The PDK used here is IHP SG13G2 with a modified .lib file: the timing, capacitance and power values were changed, while the .lef, .gds and wire RC files are unchanged. All results below are for the modified .lib, and differ from what the original PDK gives.

===== config.mk =====
export PLATFORM = ihp-sg13g2
export DESIGN_NAME = seg_scan_driver
export DESIGN_NICKNAME = d
export VERILOG_FILES = /design/src/rtl/seg_scan_driver.sv
export SDC_FILE = /design/constraint.sdc
export NUM_CORES = 1
export LEC_CHECK = 0
export ABC_AREA = 0
export BUFFER_PORTS_ARGS = -buffer_cell sg13g2_buf_2
export CAP_MARGIN = 20
export CORE_MARGIN = 24
export CORE_UTILIZATION = 55
export CTS_CLUSTER_DIAMETER = 120
export CTS_CLUSTER_SIZE = 5
export DETAILED_ROUTE_END_ITERATION = 12
export LIB_FILES = /design/modified/sg13g2_stdcell_typ_1p20V_25C.lib
export PLACE_DENSITY = 0.79
export SYNTH_ARGS = -nofsm -noshare
export SYNTH_HDL_FRONTEND = slang
export SYNTH_SLANG_ARGS = --single-unit

===== constraint.sdc =====
create_clock -name clk -period 4.5 [get_ports clk]
set_input_delay 0.225 -clock clk [delete_from_list [all_inputs] [get_ports clk]]
set_output_delay 0.225 -clock clk [all_outputs]
set_load 0.01 [all_outputs]

===== src/rtl/seg_scan_driver.sv =====
// Time-multiplexed common-anode seven-segment driver: shadowed hex digits, dp,
// blanking and leading-zero suppression scanned onto one active-low segment bus.
module seg_scan_driver #(
    parameter int DIGITS = 8,
    parameter int DIV    = 100000
) (
    input  logic                  clk,
    input  logic                  rst,
    input  logic [4*DIGITS-1:0]   data,
    input  logic [DIGITS-1:0]     dp,
    input  logic [DIGITS-1:0]     blank,
    input  logic                  lz_en,
    input  logic                  load,
    output logic [DIGITS-1:0]     an,
    output logic [7:0]            seg
);

    localparam int IDX_W = (DIGITS > 1) ? $clog2(DIGITS) : 1;
    localparam int CNT_W = $clog2(DIV);
    localparam logic [CNT_W-1:0] CNT_MAX = CNT_W'(DIV - 1);
    localparam logic [IDX_W-1:0] IDX_MAX = IDX_W'(DIGITS - 1);

    logic [CNT_W-1:0]    div_cnt;
    logic [IDX_W-1:0]    idx;
    logic [4*DIGITS-1:0] sh_data;
    logic [DIGITS-1:0]   sh_dp;
    logic [DIGITS-1:0]   sh_blank;
    logic                sh_lz;

    logic [DIGITS-1:0]   supp;
    logic                zero_run;
    logic [3:0]          cur_code;
    logic                cur_dp;
    logic                cur_blank;
    logic                cur_supp;
    logic [DIGITS-1:0]   an_nxt;
    logic [7:0]          seg_nxt;

    function automatic logic [6:0] hex7(input logic [3:0] code);
        case (code)
            4'h0: hex7 = 7'b1000000;
            4'h1: hex7 = 7'b1111001;
            4'h2: hex7 = 7'b0100100;
            4'h3: hex7 = 7'b0110000;
            4'h4: hex7 = 7'b0011001;
            4'h5: hex7 = 7'b0010010;
            4'h6: hex7 = 7'b0000010;
            4'h7: hex7 = 7'b1111000;
            4'h8: hex7 = 7'b0000000;
            4'h9: hex7 = 7'b0011000;
            4'hA: hex7 = 7'b0001000;
            4'hB: hex7 = 7'b0000011;
            4'hC: hex7 = 7'b1000110;
            4'hD: hex7 = 7'b0100001;
            4'hE: hex7 = 7'b0000110;
            default: hex7 = 7'b0001110;
        endcase
    endfunction

    // A digit is suppressed while it and every more significant digit are zero.
    always_comb begin
        supp     = '0;
        zero_run = sh_lz;
        for (int unsigned k = 0; k + 1 < DIGITS; k++) begin
            zero_run             = zero_run & (sh_data[4*(DIGITS-1-k) +: 4] == 4'h0);
            supp[DIGITS-1-k]     = zero_run;
        end
    end

    always_comb begin
        cur_code  = '0;
        cur_dp    = 1'b0;
        cur_blank = 1'b0;
        cur_supp  = 1'b0;
        an_nxt    = '1;
        for (int unsigned i = 0; i < DIGITS; i++) begin
            if (idx == IDX_W'(i)) begin
                cur_code  = sh_data[4*i +: 4];
                cur_dp    = sh_dp[i];
                cur_blank = sh_blank[i];
                cur_supp  = supp[i];
                an_nxt[i] = 1'b0;
            end
        end
        // Segments are dark during the dead cycle too, so no ghosting on the anode switch.
        if (div_cnt == '0) begin
            an_nxt  = '1;
            seg_nxt = 8'hFF;
        end else if (cur_blank) begin
            seg_nxt = 8'hFF;
        end else if (cur_supp) begin
            seg_nxt = {~cur_dp, 7'h7F};
        end else begin
            seg_nxt = {~cur_dp, hex7(cur_code)};
        end
    end

    always_ff @(posedge clk) begin
        if (rst) begin
            div_cnt  <= '0;
            idx      <= '0;
            sh_data  <= '0;
            sh_dp    <= '0;
            sh_blank <= '0;
            sh_lz    <= 1'b0;
            an       <= '1;
            seg      <= 8'hFF;
        end else begin
            if (load) begin
                sh_data  <= data;
                sh_dp    <= dp;
                sh_blank <= blank;
                sh_lz    <= lz_en;
            end
            an  <= an_nxt;
            seg <= seg_nxt;
            if (div_cnt == CNT_MAX) begin
                div_cnt <= '0;
                idx     <= (idx == IDX_MAX) ? '0 : idx + 1'b1;
            end else begin
                div_cnt <= div_cnt + 1'b1;
            end
        end
    end

endmodule

===== ihp-sg13g2_excerpts/config.mk =====
# From ihp-sg13g2/config.mk (excerpt)
# A value set with ?= is a default, which the design's own settings replace.
export DONT_USE_CELLS += \
sg13g2_lgcp_1 \
sg13g2_sighold \
sg13g2_slgcp_1 \
sg13g2_dfrbp_2
export MIN_ROUTING_LAYER    ?= Metal2
export MAX_ROUTING_LAYER    ?= Metal5

===== ihp-sg13g2_excerpts/tech.lef =====
# From ihp-sg13g2/lef/sg13g2_tech.lef (excerpt)
LAYER Metal2
  TYPE ROUTING ;
  DIRECTION VERTICAL ;
  PITCH 0.48 ;
  WIDTH 0.20 ;
END Metal2
LAYER Metal3
  TYPE ROUTING ;
  DIRECTION HORIZONTAL ;
  PITCH 0.42 ;
  WIDTH 0.20 ;
END Metal3
LAYER Metal4
  TYPE ROUTING ;
  DIRECTION VERTICAL ;
  PITCH 0.48 ;
  WIDTH 0.20 ;
END Metal4
LAYER Metal5
  TYPE ROUTING ;
  DIRECTION HORIZONTAL ;
  PITCH 0.42 ;
  WIDTH 0.20 ;
END Metal5
# From ihp-sg13g2/lef/sg13g2_stdcell.lef (excerpt)
SITE CoreSite
  CLASS CORE ;
  SIZE 0.48 BY 3.78 ;
END CoreSite

===== ihp-sg13g2_excerpts/setRC.tcl =====
# From ihp-sg13g2/setRC.tcl (excerpt)
# Resistance in kohm and capacitance in pF, per um of wire. Final timing uses extracted values instead.
set_layer_rc -layer Metal2 -resistance 2.53519E-03 -capacitance 1.69121E-04
set_layer_rc -layer Metal3 -resistance 1.54329E-03 -capacitance 1.82832E-04
set_layer_rc -layer Metal4 -resistance 6.31424E-04 -capacitance 1.66454E-04
set_layer_rc -layer Metal5 -resistance 6.84051E-04 -capacitance 8.57431E-05
set_wire_rc -signal -resistance 2.07259E-03 -capacitance 1.73072E-04
set_wire_rc -clock -resistance 2.48603E-03 -capacitance 1.44812E-04

===== ihp-sg13g2_excerpts/modified/cells.lib =====
/* modified .lib: these are not the original PDK's values */
/* An excerpt, not the whole library; the values are the modified ones that the flow read. Cells:
   for some kinds of gate, the type with the most total area after synthesis of run 1. It also
   covers part of the worst setup path after layout of run 1. Some of that path's arcs have their
   delay table, with only the index points near the path's slews and loads. Of an arc's conditions,
   only those that set its delay on the path are kept. The other tables are samples, cut to their
   first index points. Other cells, attributes and tables are omitted. */
/* /design/modified/sg13g2_stdcell_typ_1p20V_25C.lib (modified) */
library (sg13g2_stdcell_typ_1p20V_25C) {
  delay_model : table_lookup;
  capacitive_load_unit (1,pf);
  leakage_power_unit : "1pW";
  time_unit : "1ns";
  voltage_unit : "1V";
  input_threshold_pct_fall : 50;
  input_threshold_pct_rise : 50;
  nom_voltage : 1.2;
  output_threshold_pct_fall : 50;
  output_threshold_pct_rise : 50;
  slew_lower_threshold_pct_fall : 20;
  slew_lower_threshold_pct_rise : 20;
  slew_upper_threshold_pct_fall : 80;
  slew_upper_threshold_pct_rise : 80;
  power_lut_template (POWER_7x7ds1) {
    variable_1 : input_transition_time;
    variable_2 : total_output_net_capacitance;
  }
  lu_table_template (TIMING_DELAY_7x7ds1) {
    variable_1 : input_net_transition;
    variable_2 : total_output_net_capacitance;
  }
  power_lut_template (passive_POWER_7x1ds1) {
    variable_1 : input_transition_time;
  }
  cell (sg13g2_a21oi_1) {
    area : 9.072;
    cell_leakage_power : 99.595;
    pin (Y) {
      direction : "output";
      function : "!((A1*A2)+B1)";
      max_capacitance : 0.3;
      internal_power () {
        related_pin : "B1";
        rise_power (POWER_7x7ds1) {
          index_1 ("0.0186, 0.0966");
          index_2 ("0.001, 0.0234");
          values ( \
            "0.00251345, 0.00301494", \
            "0.00244683, 0.00273601" \
          );
        }
      }
    }
    pin (A1) {
      direction : "input";
      capacitance : 0.00262211;
    }
    pin (A2) {
      direction : "input";
      capacitance : 0.00265306;
    }
    pin (B1) {
      direction : "input";
      capacitance : 0.00250411;
    }
  }
  cell (sg13g2_a221oi_1) {
    area : 14.5152;
    pin (Y) {
      direction : "output";
      function : "!((A1*A2)+(B1*B2)+C1)";
      max_capacitance : 0.3;
      timing () {
        related_pin : "B1";
        timing_sense : negative_unate;
        timing_type : combinational;
        when : "(A1 * !A2 * B2 * !C1)";
        cell_rise (TIMING_DELAY_7x7ds1) {
          index_1 ("0.174, 0.3294");
          index_2 ("0.001, 0.0234");
          values ( \
            "0.174151, 0.432858", \
            "0.209024, 0.494804" \
          );
        }
      }
    }
    pin (A1) {
      direction : "input";
      capacitance : 0.0025809;
    }
    pin (A2) {
      direction : "input";
      capacitance : 0.00261215;
    }
    pin (B1) {
      direction : "input";
      capacitance : 0.00254434;
    }
    pin (B2) {
      direction : "input";
      capacitance : 0.00262791;
    }
    pin (C1) {
      direction : "input";
      capacitance : 0.00248463;
    }
  }
  cell (sg13g2_and4_1) {
    area : 14.5152;
    cell_leakage_power : 185.329;
    pin (X) {
      direction : "output";
      function : "(A*B*C*D)";
      max_capacitance : 0.3;
      timing () {
        related_pin : "A";
        timing_sense : positive_unate;
        timing_type : combinational;
        cell_rise (TIMING_DELAY_7x7ds1) {
          index_1 ("0.0186, 0.0966, 0.174");
          index_2 ("0.001, 0.0234, 0.039");
          values ( \
            "0.144504, 0.249745, 0.307617", \
            "0.182702, 0.288815, 0.346583", \
            "0.2139, 0.321177, 0.37933" \
          );
        }
      }
    }
    pin (A) {
      direction : "input";
      capacitance : 0.00265414;
    }
    pin (B) {
      direction : "input";
      capacitance : 0.00279528;
    }
    pin (C) {
      direction : "input";
      capacitance : 0.00279013;
    }
    pin (D) {
      direction : "input";
      capacitance : 0.00279905;
    }
  }
  cell (sg13g2_buf_1) {
    area : 7.2576;
    cell_leakage_power : 205.19;
    pin (X) {
      direction : "output";
      function : "A";
      max_capacitance : 0.3;
      timing () {
        related_pin : "A";
        timing_sense : positive_unate;
        timing_type : combinational;
        cell_rise (TIMING_DELAY_7x7ds1) {
          index_1 ("0.0966, 0.174, 0.3294, 0.6408");
          index_2 ("0.001, 0.0234, 0.039, 0.0648");
          values ( \
            "0.0862933, 0.155197, 0.20059, 0.275278", \
            "0.10794, 0.17761, 0.222917, 0.29773", \
            "0.138224, 0.210812, 0.256033, 0.330509", \
            "0.178938, 0.258968, 0.303802, 0.378182" \
          );
        }
      }
    }
    pin (A) {
      direction : "input";
      capacitance : 0.00192388;
    }
  }
  cell (sg13g2_dfrbpq_1) {
    area : 48.9888;
    cell_leakage_power : 985.296;
    pin (Q) {
      direction : "output";
      function : "IQ";
      max_capacitance : 0.3;
      timing () {
        related_pin : "CLK";
        timing_sense : non_unate;
        timing_type : rising_edge;
        cell_rise (TIMING_DELAY_7x7ds1) {
          index_1 ("0.0186, 0.0966");
          index_2 ("0.0234, 0.039");
          values ( \
            "0.343412, 0.410552", \
            "0.402538, 0.469858" \
          );
        }
      }
    }
    pin (CLK) {
      direction : "input";
      capacitance : 0.00276968;
      internal_power () {
        rise_power (passive_POWER_7x1ds1) {
          index_1 ("0.0186, 0.0966");
          values ( \
            "0.00961072, 0.00927463" \
          );
        }
      }
    }
    pin (D) {
      direction : "input";
      capacitance : 0.00141962;
    }
    pin (RESET_B) {
      direction : "input";
      capacitance : 0.00508666;
    }
    ff (IQ,IQN) {
      clear : "RESET_B'";
      clocked_on : "CLK";
      next_state : "D";
    }
  }
  cell (sg13g2_inv_1) {
    area : 5.4432;
    cell_leakage_power : 89.4645;
    pin (Y) {
      direction : "output";
      function : "!(A)";
      max_capacitance : 0.3;
    }
    pin (A) {
      direction : "input";
      capacitance : 0.00295347;
    }
  }
  cell (sg13g2_inv_2) {
    area : 7.2576;
    pin (Y) {
      direction : "output";
      function : "!(A)";
      max_capacitance : 0.6;
      timing () {
        related_pin : "A";
        timing_sense : negative_unate;
        timing_type : combinational;
        cell_rise (TIMING_DELAY_7x7ds1) {
          index_1 ("0.0186, 0.0966, 0.174");
          index_2 ("0.001, 0.0468, 0.078");
          values ( \
            "0.0316508, 0.149215, 0.225762", \
            "0.0595844, 0.224287, 0.303904", \
            "0.0731479, 0.283386, 0.372557" \
          );
        }
      }
    }
    pin (A) {
      direction : "input";
      capacitance : 0.00584513;
    }
  }
  cell (sg13g2_mux2_1) {
    area : 18.144;
    cell_leakage_power : 320.241;
    pin (X) {
      direction : "output";
      function : "(!S*A0)+(S*A1)";
      max_capacitance : 0.3;
    }
    pin (A0) {
      direction : "input";
      capacitance : 0.00333666;
    }
    pin (A1) {
      direction : "input";
      capacitance : 0.00346153;
    }
    pin (S) {
      direction : "input";
      capacitance : 0.00606037;
    }
  }
  cell (sg13g2_mux4_1) {
    area : 38.1024;
    pin (X) {
      direction : "output";
      function : "(A0*(!S0*!S1))+(A1*(S0*!S1))+(A2*(!S0*S1))+(A3*(S0*S1))";
      max_capacitance : 0.3;
      timing () {
        related_pin : "A3";
        timing_sense : positive_unate;
        timing_type : combinational;
        cell_fall (TIMING_DELAY_7x7ds1) {
          index_1 ("0.0186, 0.0966, 0.174");
          index_2 ("0.001, 0.0234, 0.039, 0.0648");
          values ( \
            "0.211125, 0.310687, 0.359937, 0.434239", \
            "0.24874, 0.348129, 0.397697, 0.472043", \
            "0.27939, 0.37945, 0.428795, 0.503434" \
          );
        }
      }
    }
    pin (A0) {
      direction : "input";
      capacitance : 0.00333888;
    }
    pin (A1) {
      direction : "input";
      capacitance : 0.00331169;
    }
    pin (A2) {
      direction : "input";
      capacitance : 0.00333726;
    }
    pin (A3) {
      direction : "input";
      capacitance : 0.00341137;
    }
    pin (S0) {
      direction : "input";
      capacitance : 0.00989854;
    }
    pin (S1) {
      direction : "input";
      capacitance : 0.00602166;
    }
  }
  cell (sg13g2_nand2_1) {
    area : 7.2576;
    cell_leakage_power : 138.118;
    pin (Y) {
      direction : "output";
      function : "!(A*B)";
      max_capacitance : 0.3;
      timing () {
        related_pin : "A";
        timing_sense : negative_unate;
        timing_type : combinational;
        cell_rise (TIMING_DELAY_7x7ds1) {
          index_1 ("0.0186, 0.0966");
          index_2 ("0.001, 0.0234, 0.039");
          values ( \
            "0.0265801, 0.101627, 0.152212", \
            "0.0511356, 0.15153, 0.20392" \
          );
        }
      }
      internal_power () {
        related_pin : "B";
        rise_power (POWER_7x7ds1) {
          index_1 ("0.0186, 0.0966, 0.174");
          index_2 ("0.001, 0.0234, 0.039");
          values ( \
            "0.00122762, 0.00132047, 0.00130493", \
            "0.00113161, 0.0012348, 0.00123807", \
            "0.00120483, 0.00119599, 0.00121934" \
          );
        }
      }
    }
    pin (A) {
      direction : "input";
      capacitance : 0.00303023;
    }
    pin (B) {
      direction : "input";
      capacitance : 0.00312703;
    }
  }
  cell (sg13g2_nor2_1) {
    area : 7.2576;
    cell_leakage_power : 114.434;
    pin (Y) {
      direction : "output";
      function : "!(A+B)";
      max_capacitance : 0.3;
      timing () {
        related_pin : "A";
        timing_sense : negative_unate;
        timing_type : combinational;
        cell_rise (TIMING_DELAY_7x7ds1) {
          index_1 ("0.0186, 0.0966");
          index_2 ("0.001, 0.0234, 0.039");
          values ( \
            "0.0528544, 0.217875, 0.330997", \
            "0.0826694, 0.25709, 0.370592" \
          );
        }
      }
    }
    pin (A) {
      direction : "input";
      capacitance : 0.00264539;
    }
    pin (B) {
      direction : "input";
      capacitance : 0.00253958;
    }
  }
  cell (sg13g2_o21ai_1) {
    area : 9.072;
    cell_leakage_power : 221.62;
    pin (Y) {
      direction : "output";
      function : "!((A1+A2)*B1)";
      max_capacitance : 0.3;
      timing () {
        related_pin : "A1";
        timing_sense : negative_unate;
        timing_type : combinational;
        cell_fall (TIMING_DELAY_7x7ds1) {
          index_1 ("0.174, 0.3294");
          index_2 ("0.001, 0.0234");
          values ( \
            "0.0844928, 0.19392", \
            "0.104782, 0.239276" \
          );
        }
      }
    }
    pin (A1) {
      direction : "input";
      capacitance : 0.00411329;
    }
    pin (A2) {
      direction : "input";
      capacitance : 0.00407553;
    }
    pin (B1) {
      direction : "input";
      capacitance : 0.00391575;
    }
  }
  cell (sg13g2_or4_1) {
    area : 14.5152;
    cell_leakage_power : 130.314;
    pin (X) {
      direction : "output";
      function : "(A+B+C+D)";
      max_capacitance : 0.3;
      timing () {
        related_pin : "A";
        timing_sense : positive_unate;
        timing_type : combinational;
        cell_rise (TIMING_DELAY_7x7ds1) {
          index_1 ("0.0186, 0.0966");
          index_2 ("0.001, 0.0234");
          values ( \
            "0.075656, 0.153654", \
            "0.123906, 0.201732" \
          );
        }
      }
    }
    pin (A) {
      direction : "input";
      capacitance : 0.00256197;
    }
    pin (B) {
      direction : "input";
      capacitance : 0.00247218;
    }
    pin (C) {
      direction : "input";
      capacitance : 0.00243975;
    }
    pin (D) {
      direction : "input";
      capacitance : 0.00235847;
    }
  }
  cell (sg13g2_tiehi) {
    area : 7.2576;
    cell_leakage_power : 105.68;
    pin (L_HI) {
      direction : "output";
      function : "1";
    }
  }
  cell (sg13g2_xor2_1) {
    area : 14.5152;
    cell_leakage_power : 256.896;
    pin (X) {
      direction : "output";
      function : "(A^B)";
      max_capacitance : 0.3;
      timing () {
        related_pin : "A";
        timing_sense : non_unate;
        timing_type : combinational;
        cell_rise (TIMING_DELAY_7x7ds1) {
          index_1 ("0.0186, 0.0966, 0.174");
          index_2 ("0.001, 0.0234, 0.039");
          values ( \
            "0.0734077, 0.238334, 0.351291", \
            "0.109175, 0.279709, 0.393034", \
            "0.131062, 0.314538, 0.428811" \
          );
        }
      }
    }
    pin (A) {
      direction : "input";
      capacitance : 0.0053431;
    }
    pin (B) {
      direction : "input";
      capacitance : 0.00477612;
    }
  }
}

The following results are with the modified .lib, not the original.
# Use of the excerpt's cells after synthesis of run 1
[synth_cell_usage]
columns = ["cell", "n", "area_um2"]
rows = [
  ["dfrbpq_1", 85, 4164.0],
  ["a21oi_1", 65, 589.7],
  ["nand2_1", 69, 500.8],
  ["mux2_1", 16, 290.3],
  ["nor2_1", 28, 203.2],
  ["buf_1", 24, 174.2],
  ["xor2_1", 11, 159.7],
  ["o21ai_1", 12, 108.9],
  ["a221oi_1", 7, 101.6],
  ["or4_1", 7, 101.6],
  ["mux4_1", 2, 76.2],
  ["and4_1", 5, 72.6],
  ["inv_1", 4, 21.8],
  ["inv_2", 2, 14.5],
  ["tiehi", 1, 7.3],
  ["types not in the excerpt (20)", 134, 1435.0],
  ["total", 472, 8021.3],
]

# Cell delays on the worst setup path of the routed design of run 1
# Loads are pin plus wire capacitance. Wire resistance can move a delay away from a plain table lookup.
[layout_path_start]
path_kind = "reg-to-reg"
launch_clock_arrival_ns = 0.3364
[layout_arcs]
columns = ["cell", "pins", "edges", "wire_delay_in_ns", "input_slew_ns", "fanout", "load_pF", "arc_delay_ns", "out_arrival_ns"]
rows = [
  ["dfrbpq_1", "CLK->Q", "rise->rise", 0.0000, 0.0363, 8, 0.0362, 0.4117, 0.7481],
  ["buf_1", "A->X", "rise->rise", 0.0003, 0.2352, 6, 0.0212, 0.1836, 0.9320],
  ["buf_1", "A->X", "rise->rise", 0.0000, 0.0998, 7, 0.0418, 0.2094, 1.1414],
  ["mux2_1", "S->X", "rise->fall", 0.0004, 0.1824, 1, 0.0080, 0.2651, 1.4069],
  ["mux4_1", "A3->X", "fall->fall", 0.0001, 0.0608, 8, 0.0360, 0.3706, 1.7776],
  ["inv_2", "A->Y", "fall->rise", 0.0003, 0.1673, 3, 0.0147, 0.1338, 1.9117],
  ["a21oi_1", "B1->Y", "rise->fall", 0.0000, 0.1067, 4, 0.0211, 0.1438, 2.0555],
  ["a221oi_1", "B1->Y", "fall->rise", 0.0001, 0.1887, 1, 0.0089, 0.2692, 2.3248],
  ["o21ai_1", "A1->Y", "rise->fall", 0.0002, 0.2191, 1, 0.0024, 0.0978, 2.4228],
]
[layout_path_end]
arrival_time_ns = 2.4229
required_ns = 4.6498
slack_ns = 2.2269

The following results are with the modified .lib, not the original.
==> metrics.yaml, run 1 <==
worst_setup_path:
  crit_fanout: 8
  worst_r2r_endpoint: "seg[6]"
  path_class: "flop to flop"
  crit_arrival_ns: 2.42
  cp_data_required_time_ns: 4.65
  r2r_start: "idx[1]"
  r2r_slack_ns: 2.23
  endpoint_kind: "flop"
  startpoint_type: "flop"
  r2r_cells: 8
synthesis:
  ys_warn_count: 1
  synth.yosys.seq_area_share: 0.519
  yosys-top-cells-area: "dfrbpq_1, a21oi_1, nand2_1, nand2b_1, mux2_1"
  netlist_instances: 472
  yosys.area.top_type: "dfrbpq_1"
  synth.avg_cell_area_sq_um: 17.0
  netlist.area_leader.share: 0.519
  synth_flop_cell: "dfrbpq_1"
  syn-cell-area_sq_um: 8020
  ys_ff_latch: 85
  synth_cell_types: 35
timing:
  finalCritPeriodShare: 0.505
  fin_worst_skew_ns: 0.0113
  post-route-min-period_ns: 2.27
  finalHoldViolations: 0
  setup_ws_ns: 2.23
  slew_headroom: 0.869
  rsz0062_at_grt: "false"
  tightest_slew_ns: 0.328
  drv_slew: 0
  drv_fanout: 1
  clock.fmax_mhz: 440
  fin_setup_tns_ns: 0
  setup_viol: 0
grt:
  grt_overflow: 0
  grt_first_pass_wirelength_mm: 23.4
  antenna_found_initial: 0
  grt_max_degree: 17
  grt_util_all_layers: 0.0719
  first_global_vias: 3640
power:
  seq_power_share: 0.663
  finalPower_mw: 1.39
  p_int_mw: 1.13
  p_clk_frac: 0.272
  p_sw_frac: 0.187
  ir_drop_mv: 2.18
  powerDensity_nw_per_um2: 145
  comb_power_share: 0.065
  power.net_switching_uw: 260
  p_leak_nw: 583
cts:
  post-cts-setup-buffers: 0
  worstSkewPairLatency_ns: 0.34
  root_buffer: "buf_4"
  ctsHoldBuffers: 0
  clockBufferDepth: 2
  cts_resized: 0
  cts_tree: "done"
  cts_inserted_buffers: 17
  clk_pin_slew_worst_paths_ns: 0.04
  clock_sinks: 85
  htreeDepth: 4
layout:
  fin_util: 0.680
  fillCellCount: 710
  n_antenna_cell: 0
  nets: 696
  area_growth_pct: 19.7
  layout_common_cells: "dfrbpq_1, tiehi, nand2_1, buf_2, a21oi_1"
  drive_gt1_frac: 0.142
  design_area_sq_um: 9600
route:
  dr_wl_metal4_um: 626
  wl_metal3_mm: 5.99
  finalWirelength_mm: 14.8
  via_per_inst: 5.63
  wl_metal2_mm: 8.21
  drc_errors: 0
  drtAntennaViolNets: 0
  drtIter0Drc: 231
  dr.pass1.iters: 4
  routedWlPerCell_um: 22.7
  dr_total_vias: 3677
floorplan:
  rows: 31
  pin_count: 68
  die_area_sq_um: 28500
  initial_utilization: 0.568
  core_sq_um: 14100
  taps: 0
  die_h_um: 169
  die_x_um: 169
hold_path:
  min_path_type: "input port to flop"
  worstHoldStart: "rst"
  holdPathEnd: "sh_data[9]"
  holdPathStages: 2
status:
  outcome: "finished with violations"
  violations: "max-fanout violations"
placement:
  place.gp.congestion: 0.505
  place_area_sq_um: 9150
  portBuffers: 67
  place_ws_ns: 2.30
  hpwl_mm: 11.8
run:
  cap_violations: 0
power groups by stage:
stage | registers [mW] | logic, mW | clock network, mW
floorplan | 0.926 | 0.0593 | 0
global placement | 0.929 | 0.0859 | 0
detailed placement | 0.930 | 0.0890 | 0
CTS | 0.921 | 0.0896 | 0.388
global route | 0.923 | 0.104 | 0.417
finish | 0.921 | 0.0905 | 0.378
metrics by stage:
stage	hold WS (ns)	std cells
after floorplan	0.370	556
after global placement	0.433	625
after detailed placement	0.440	625
after CTS	0.0827	653
after global routing	0.0630	653
final	0.0888	653
cells in the mapped netlist, drive strengths merged, types with 4 or more instances:
cell type,number
a21oi,65
nand4,8
xor2,11
a221oi,7
inv,6
nand3,13
and2,5
buf,35
or4,8
and4,6
nor2b,4
a21o,4
nor3,5
a22oi,4
mux2,16
nand2b,54
nor4,4
nand2,69
xnor2,10
dfrbpq,85
o21ai,12
nor2,32
worst max-delay path by stage:
stage                          start  slack, ns           to
after floorplan           div_cnt[0]       2.84  div_cnt[11]
after global placement        idx[1]       2.48       seg[1]
after detailed placement      idx[1]       2.30       seg[6]
after CTS                     idx[1]       2.29       seg[6]
after global routing          idx[1]       2.13       seg[6]
final                         idx[1]       2.23       seg[6]
area by class of cell:
class | count | area (sq um) | area share
multi-input combinational | 345 | 3450 | 0.360
timing repair buffer | 104 | 876 | 0.0913
sequential | 85 | 4160 | 0.434
clock inverter | 11 | 59.9 | 0.00624
clock buffer | 17 | 392 | 0.0408
inverter | 6 | 36.3 | 0.00378
tie | 85 | 617 | 0.0643
per-layer routing:
metal / part of all wire / GRT usage / vias to the layer above
Metal1: - / - / 1948
Metal2: 0.55 / 0.191 / 1620
Metal3: 0.40 / 0.106 / 109
Metal4: 0.042 / 0 / 0
Metal5: 0 / 0 / -
worst max-delay path, stage by stage, from the launching register on:
cell and delay, ns:
dfrbpq_1 0.41, buf_1 0.18, buf_1 0.21, mux2_1 0.27
mux4_1 0.37, inv_2 0.13, a21oi_1 0.14, a221oi_1 0.27
o21ai_1 0.10
state kept, by name, indices dropped and copies added (netlist names):
| name | flops |
|---|---|
| sh_data | 32 |
| div_cnt | 17 |
| an | 8 |
| seg | 8 |
| sh_blank | 8 |
| sh_dp | 8 |
| idx | 3 |
| sh_lz | 1 |
logic make-up after synthesis:
family	synth area share
XOR/XNOR	0.0380
AND/OR/NAND/NOR	0.235
other	0.000905
buffers and inverters	0.0493
AO/OA/AOI/OAI	0.111
flip-flops	0.519
multiplexers	0.0457
Power figures use the tool's default switching activity.
==> run 2: changes to the inputs <==
--- a/config.mk
+++ b/config.mk
@@ -5,7 +5,7 @@
 export SDC_FILE = /design/constraint.sdc
 export NUM_CORES = 1
 export LEC_CHECK = 0
-export ABC_AREA = 0
+export ABC_AREA = 1
 export BUFFER_PORTS_ARGS = -buffer_cell sg13g2_buf_2
 export CAP_MARGIN = 20
 export CORE_MARGIN = 24
@@ -14,7 +14,7 @@
 export CTS_CLUSTER_SIZE = 5
 export DETAILED_ROUTE_END_ITERATION = 12
 export LIB_FILES = /design/modified/sg13g2_stdcell_typ_1p20V_25C.lib
-export PLACE_DENSITY = 0.79
+export PLACE_DENSITY = 0.8
 export SYNTH_ARGS = -nofsm -noshare
 export SYNTH_HDL_FRONTEND = slang
 export SYNTH_SLANG_ARGS = --single-unit
==> constraint.sdc (replaced) <==
create_clock -name clk -period 2.3 [get_ports clk]
set_input_delay 0.115 -clock clk [delete_from_list [all_inputs] [get_ports clk]]
set_output_delay 0.115 -clock clk [all_outputs]
set_load 0.01 [all_outputs]
The following results are with the modified .lib, not the original.
==> metrics.yaml, run 2 <==
layout:
  n_antenna_cell: 0  # unchanged
  fillCellCount: 644  # was 710
  top_register: "sh_data"  # unchanged
  final_cells: 676  # was 653
  layout_common_cells: "inv_1, tiehi, dfrbpq_1, buf_2, o21ai_1"  # was dfrbpq_1, tiehi, nand2_1, buf_2, a21oi_1
  area_growth_pct: 25.9  # was 19.7%
  nets: 719  # was 696
  drive_gt1_frac: 0.155  # was 0.142
  largest_reg_flops: 32  # unchanged
  multiInputGateArea_sq_um: 2600  # was 3450 sq um
  mostFrequentLayoutCell: "inv_1"
  regArea_sq_um: 4170  # was 4160 sq um
  fin_util: 0.709  # was 0.680
  largestRegisters: "sh_data (32), div_cnt (17)"  # unchanged
timing:
  drv_slew: 0  # unchanged
  setup_ws_ns: 0.120  # was 2.23 ns
  slew_headroom: 0.836  # was 0.869
  finalHoldViolations: 0  # unchanged
  setup_viol: 0  # unchanged
  drv_fanout: 1  # unchanged
  clock.fmax_mhz: 459  # was 440 MHz
  fin_worst_skew_ns: 0.00923  # was 0.0113 ns
  tightest_slew_ns: 0.412  # was 0.328 ns
  post-route-min-period_ns: 2.18  # was 2.27 ns
  finalCritPeriodShare: 0.948  # was 0.505
synthesis:
  synth-compound-area-share: 0.175  # was 0.111
  netlist_instances: 470  # was 472
  synth_cell_types: 30  # was 35
  syn-cell-area_sq_um: 7390  # was 8020 sq um
  ys_warn_count: 1  # unchanged
  yosys-top-cells-area: "dfrbpq_1, o21ai_1, a21oi_1, inv_1, nand2_1"  # was dfrbpq_1, a21oi_1, nand2_1, nand2b_1, mux2_1
  synth.yosys.seq_area_share: 0.564  # was 0.519
  yosys.area.top_type: "dfrbpq_1"  # unchanged
  synth_xor_area_frac: 0.00197  # was 0.0380
  yosysMostFrequentCell: "dfrbpq_1"  # unchanged
  synth_flop_cell: "dfrbpq_1"  # unchanged
  synth_common_cells: "dfrbpq_1, inv_1, o21ai_1"  # was dfrbpq_1, nand2_1, a21oi_1
  synth_comb_area_leader: "compound AO/OA/AOI/OAI gates"  # was simple AND/OR/NAND/NOR gates
  synthMuxAreaShare: 0  # was 0.0457
  netlist.area_leader.share: 0.564  # was 0.519
  ys_ff_latch: 85  # unchanged
  synth_simple_gate_area_frac: 0.175  # was 0.235
  synth.avg_cell_area_sq_um: 15.7  # was 17.0 sq um
grt:
  first_global_vias: 3530  # was 3640
  grt_overflow: 0  # unchanged
  antenna_found_initial: 0  # unchanged
  grt_first_pass_wirelength_mm: 22.3  # was 23.4 mm
  grt_max_degree: 17  # unchanged
  grt_util_all_layers: 0.0740  # was 0.0719
worst_setup_path:
  crit_slowest_cell: "dfrbpq_1"  # unchanged
  worst_r2r_endpoint: "seg[3]"  # was seg[6]
  cp.buffers_inverters: 3  # unchanged
  slowest_delay_ns: 0.43  # was 0.41 ns
  crit_chain: "inv_1 > nor3_2 > buf_1 > a22oi_1 > and2_1 > nand2b_1 > inv_1 > nand2_1 > nand2_1 > nand2_1 > xor2_1 > nand3_1"  # was buf_1 > buf_1 > mux2_1 > mux4_1 > inv_2 > a21oi_1 > a221oi_1 > o21ai_1
  r2r_cells: 12  # was 8
  startpoint_type: "flop"  # unchanged
  critical_path.top_delay_family: "simple AND/OR/NAND/NOR gates"  # was multiplexers
  cp_data_required_time_ns: 2.42  # was 4.65 ns
  r2r_start: "idx[1]"  # unchanged
  endpoint_kind: "flop"  # unchanged
  r2r_slack_ns: 0.12  # was 2.23 ns
  cp_common_cell: "nand2_1"  # was buf_1
  crit_fanout: 8  # unchanged
  path_class: "flop to flop"  # unchanged
  crit_arrival_ns: 2.30  # was 2.42 ns
status:
  outcome: "finished with violations"  # unchanged
  violations: "max-fanout violations"  # unchanged
route:
  routedWlPerCell_um: 21.4  # was 22.7 um
  dr_total_vias: 3656  # was 3677
  drc_errors: 0  # unchanged
  drtAntennaViolNets: 0  # unchanged
  finalWirelength_mm: 14.5  # was 14.8 mm
  dr_wl_metal4_um: 744  # was 626 um
  wl_metal2_mm: 7.99  # was 8.21 mm
  drtIter0Drc: 288  # was 231
  via_per_inst: 5.41  # was 5.63
  dr.pass1.iters: 4  # unchanged
  wl_metal3_mm: 5.77  # was 5.99 mm
cts:
  clk_pin_slew_worst_paths_ns: 0.04  # about the same
  worstSkewPairLatency_ns: 0.33  # was 0.34 ns
  root_buffer: "buf_4"  # unchanged
  cts_inserted_buffers: 17  # unchanged
  clockBufferDepth: 2  # unchanged
  htreeDepth: 4  # unchanged
  cts_tree: "done"  # unchanged
  clock_sinks: 85  # unchanged
floorplan:
  initial_utilization: 0.563  # was 0.568
  core_sq_um: 13100  # was 14100 sq um
  die_area_sq_um: 26900  # was 28500 sq um
  rows: 30  # was 31
  pin_count: 68  # unchanged
  taps: 0  # unchanged
  die_h_um: 164  # was 169 um
  die_x_um: 164  # was 169 um
hold_path:
  worstHoldStart: "data[0]"  # was rst
  min_path_type: "input port to flop"  # unchanged
  holdPathStages: 3  # was 2
  holdPathEnd: "sh_data[0]"  # was sh_data[9]
power:
  finalPower_mw: 2.72  # was 1.39 mW
  ir_drop_mv: 3.06  # was 2.18 mV
  p_leak_nw: 511  # was 583 nW
  powerDensity_nw_per_um2: 293  # was 145 nW/um^2
placement:
  dp.cells: 630  # was 625
  portBuffers: 67  # unchanged
  place_ws_ns: 0.0635  # was 2.30 ns
  place.gp.congestion: 0.500  # was 0.505
  hpwl_mm: 11.7  # was 11.8 mm
run:
  cap_violations: 0  # unchanged
==> run 2: area by class of cell <==
class | count | area share
clock buffers | 17 | 0.0421
clock inverters | 11 | 0.00644
inverters | 82 | 0.0499
multi-input cells | 282 | 0.280
flip-flops and latches | 85 | 0.448
tie cells | 85 | 0.0663
repair buffers | 114 | 0.108
==> run 2: layer usage <==
metal | vias up | share of wire | global-route usage
Metal5 | - | 0 | 0
Metal4 | 0 | 0.051 | 0.00204
Metal2 | 1584 | 0.55 | 0.201
Metal3 | 113 | 0.40 | 0.104
Metal1 | 1959 | - | -
==> run 2: power by group <==
part / internal, mW / switching (mW) / total (mW)
registers: 1.78 / 0.0311 / 1.81
clock network: 0.362 / 0.372 / 0.734
logic: 0.0620 / 0.118 / 0.180
==> run 2: cells by family after synthesis <==
kind of cell	count (synthesis)
buffers and inverters	102
xor gates and xnor gates	1
and+or+nand+nor	143
DFF	85
AOI/OAI and AO/OA	138
other	1
==> run 2: how the worst max path moves through the flow <==
| stage | depth (start not counted) | slack [ns] | from | to |
|---|---|---|---|---|
| final | 12 | 0.12 | idx[1] | seg[3] |
| after global routing | 12 | -0.02 | idx[1] | seg[3] |
| after CTS | 12 | 0.04 | idx[0] | seg[3] |
| after detailed placement | 12 | 0.06 | idx[0] | seg[3] |
| after global placement | 12 | 0.25 | idx[0] | seg[3] |
| after floorplan | 9 | 0.43 | div_cnt[2] | div_cnt[16] |
==> run 2: stage by stage <==
| step | setup TNS, ns | hold WS [ns] | instance area, sq um |
|---|---|---|---|
| after floorplan | 0 | 0.202 | 8000 |
| after global placement | 0 | 0.321 | 8660 |
| after detailed placement | 0 | 0.327 | 8660 |
| after CTS | 0 | 0.00186 | 9140 |
| after global routing | -0.0219 | 0.00231 | 9300 |
| final | 0 | 0.0189 | 9300 |
==> run 2: what timing repair did <==
action / in CTS / in global routing
hold buffers: 2 / 4
resized for setup: 0 / 3
setup buffers: 0 / 12
setup endpoints to repair: 0 / 8
hold endpoints to repair: 3 / 4
==> run 2: worst min-delay path: stages <==
cell and delay [ns]:
buf_2 0.06, inv_1 0.05, a21oi_1 0.07
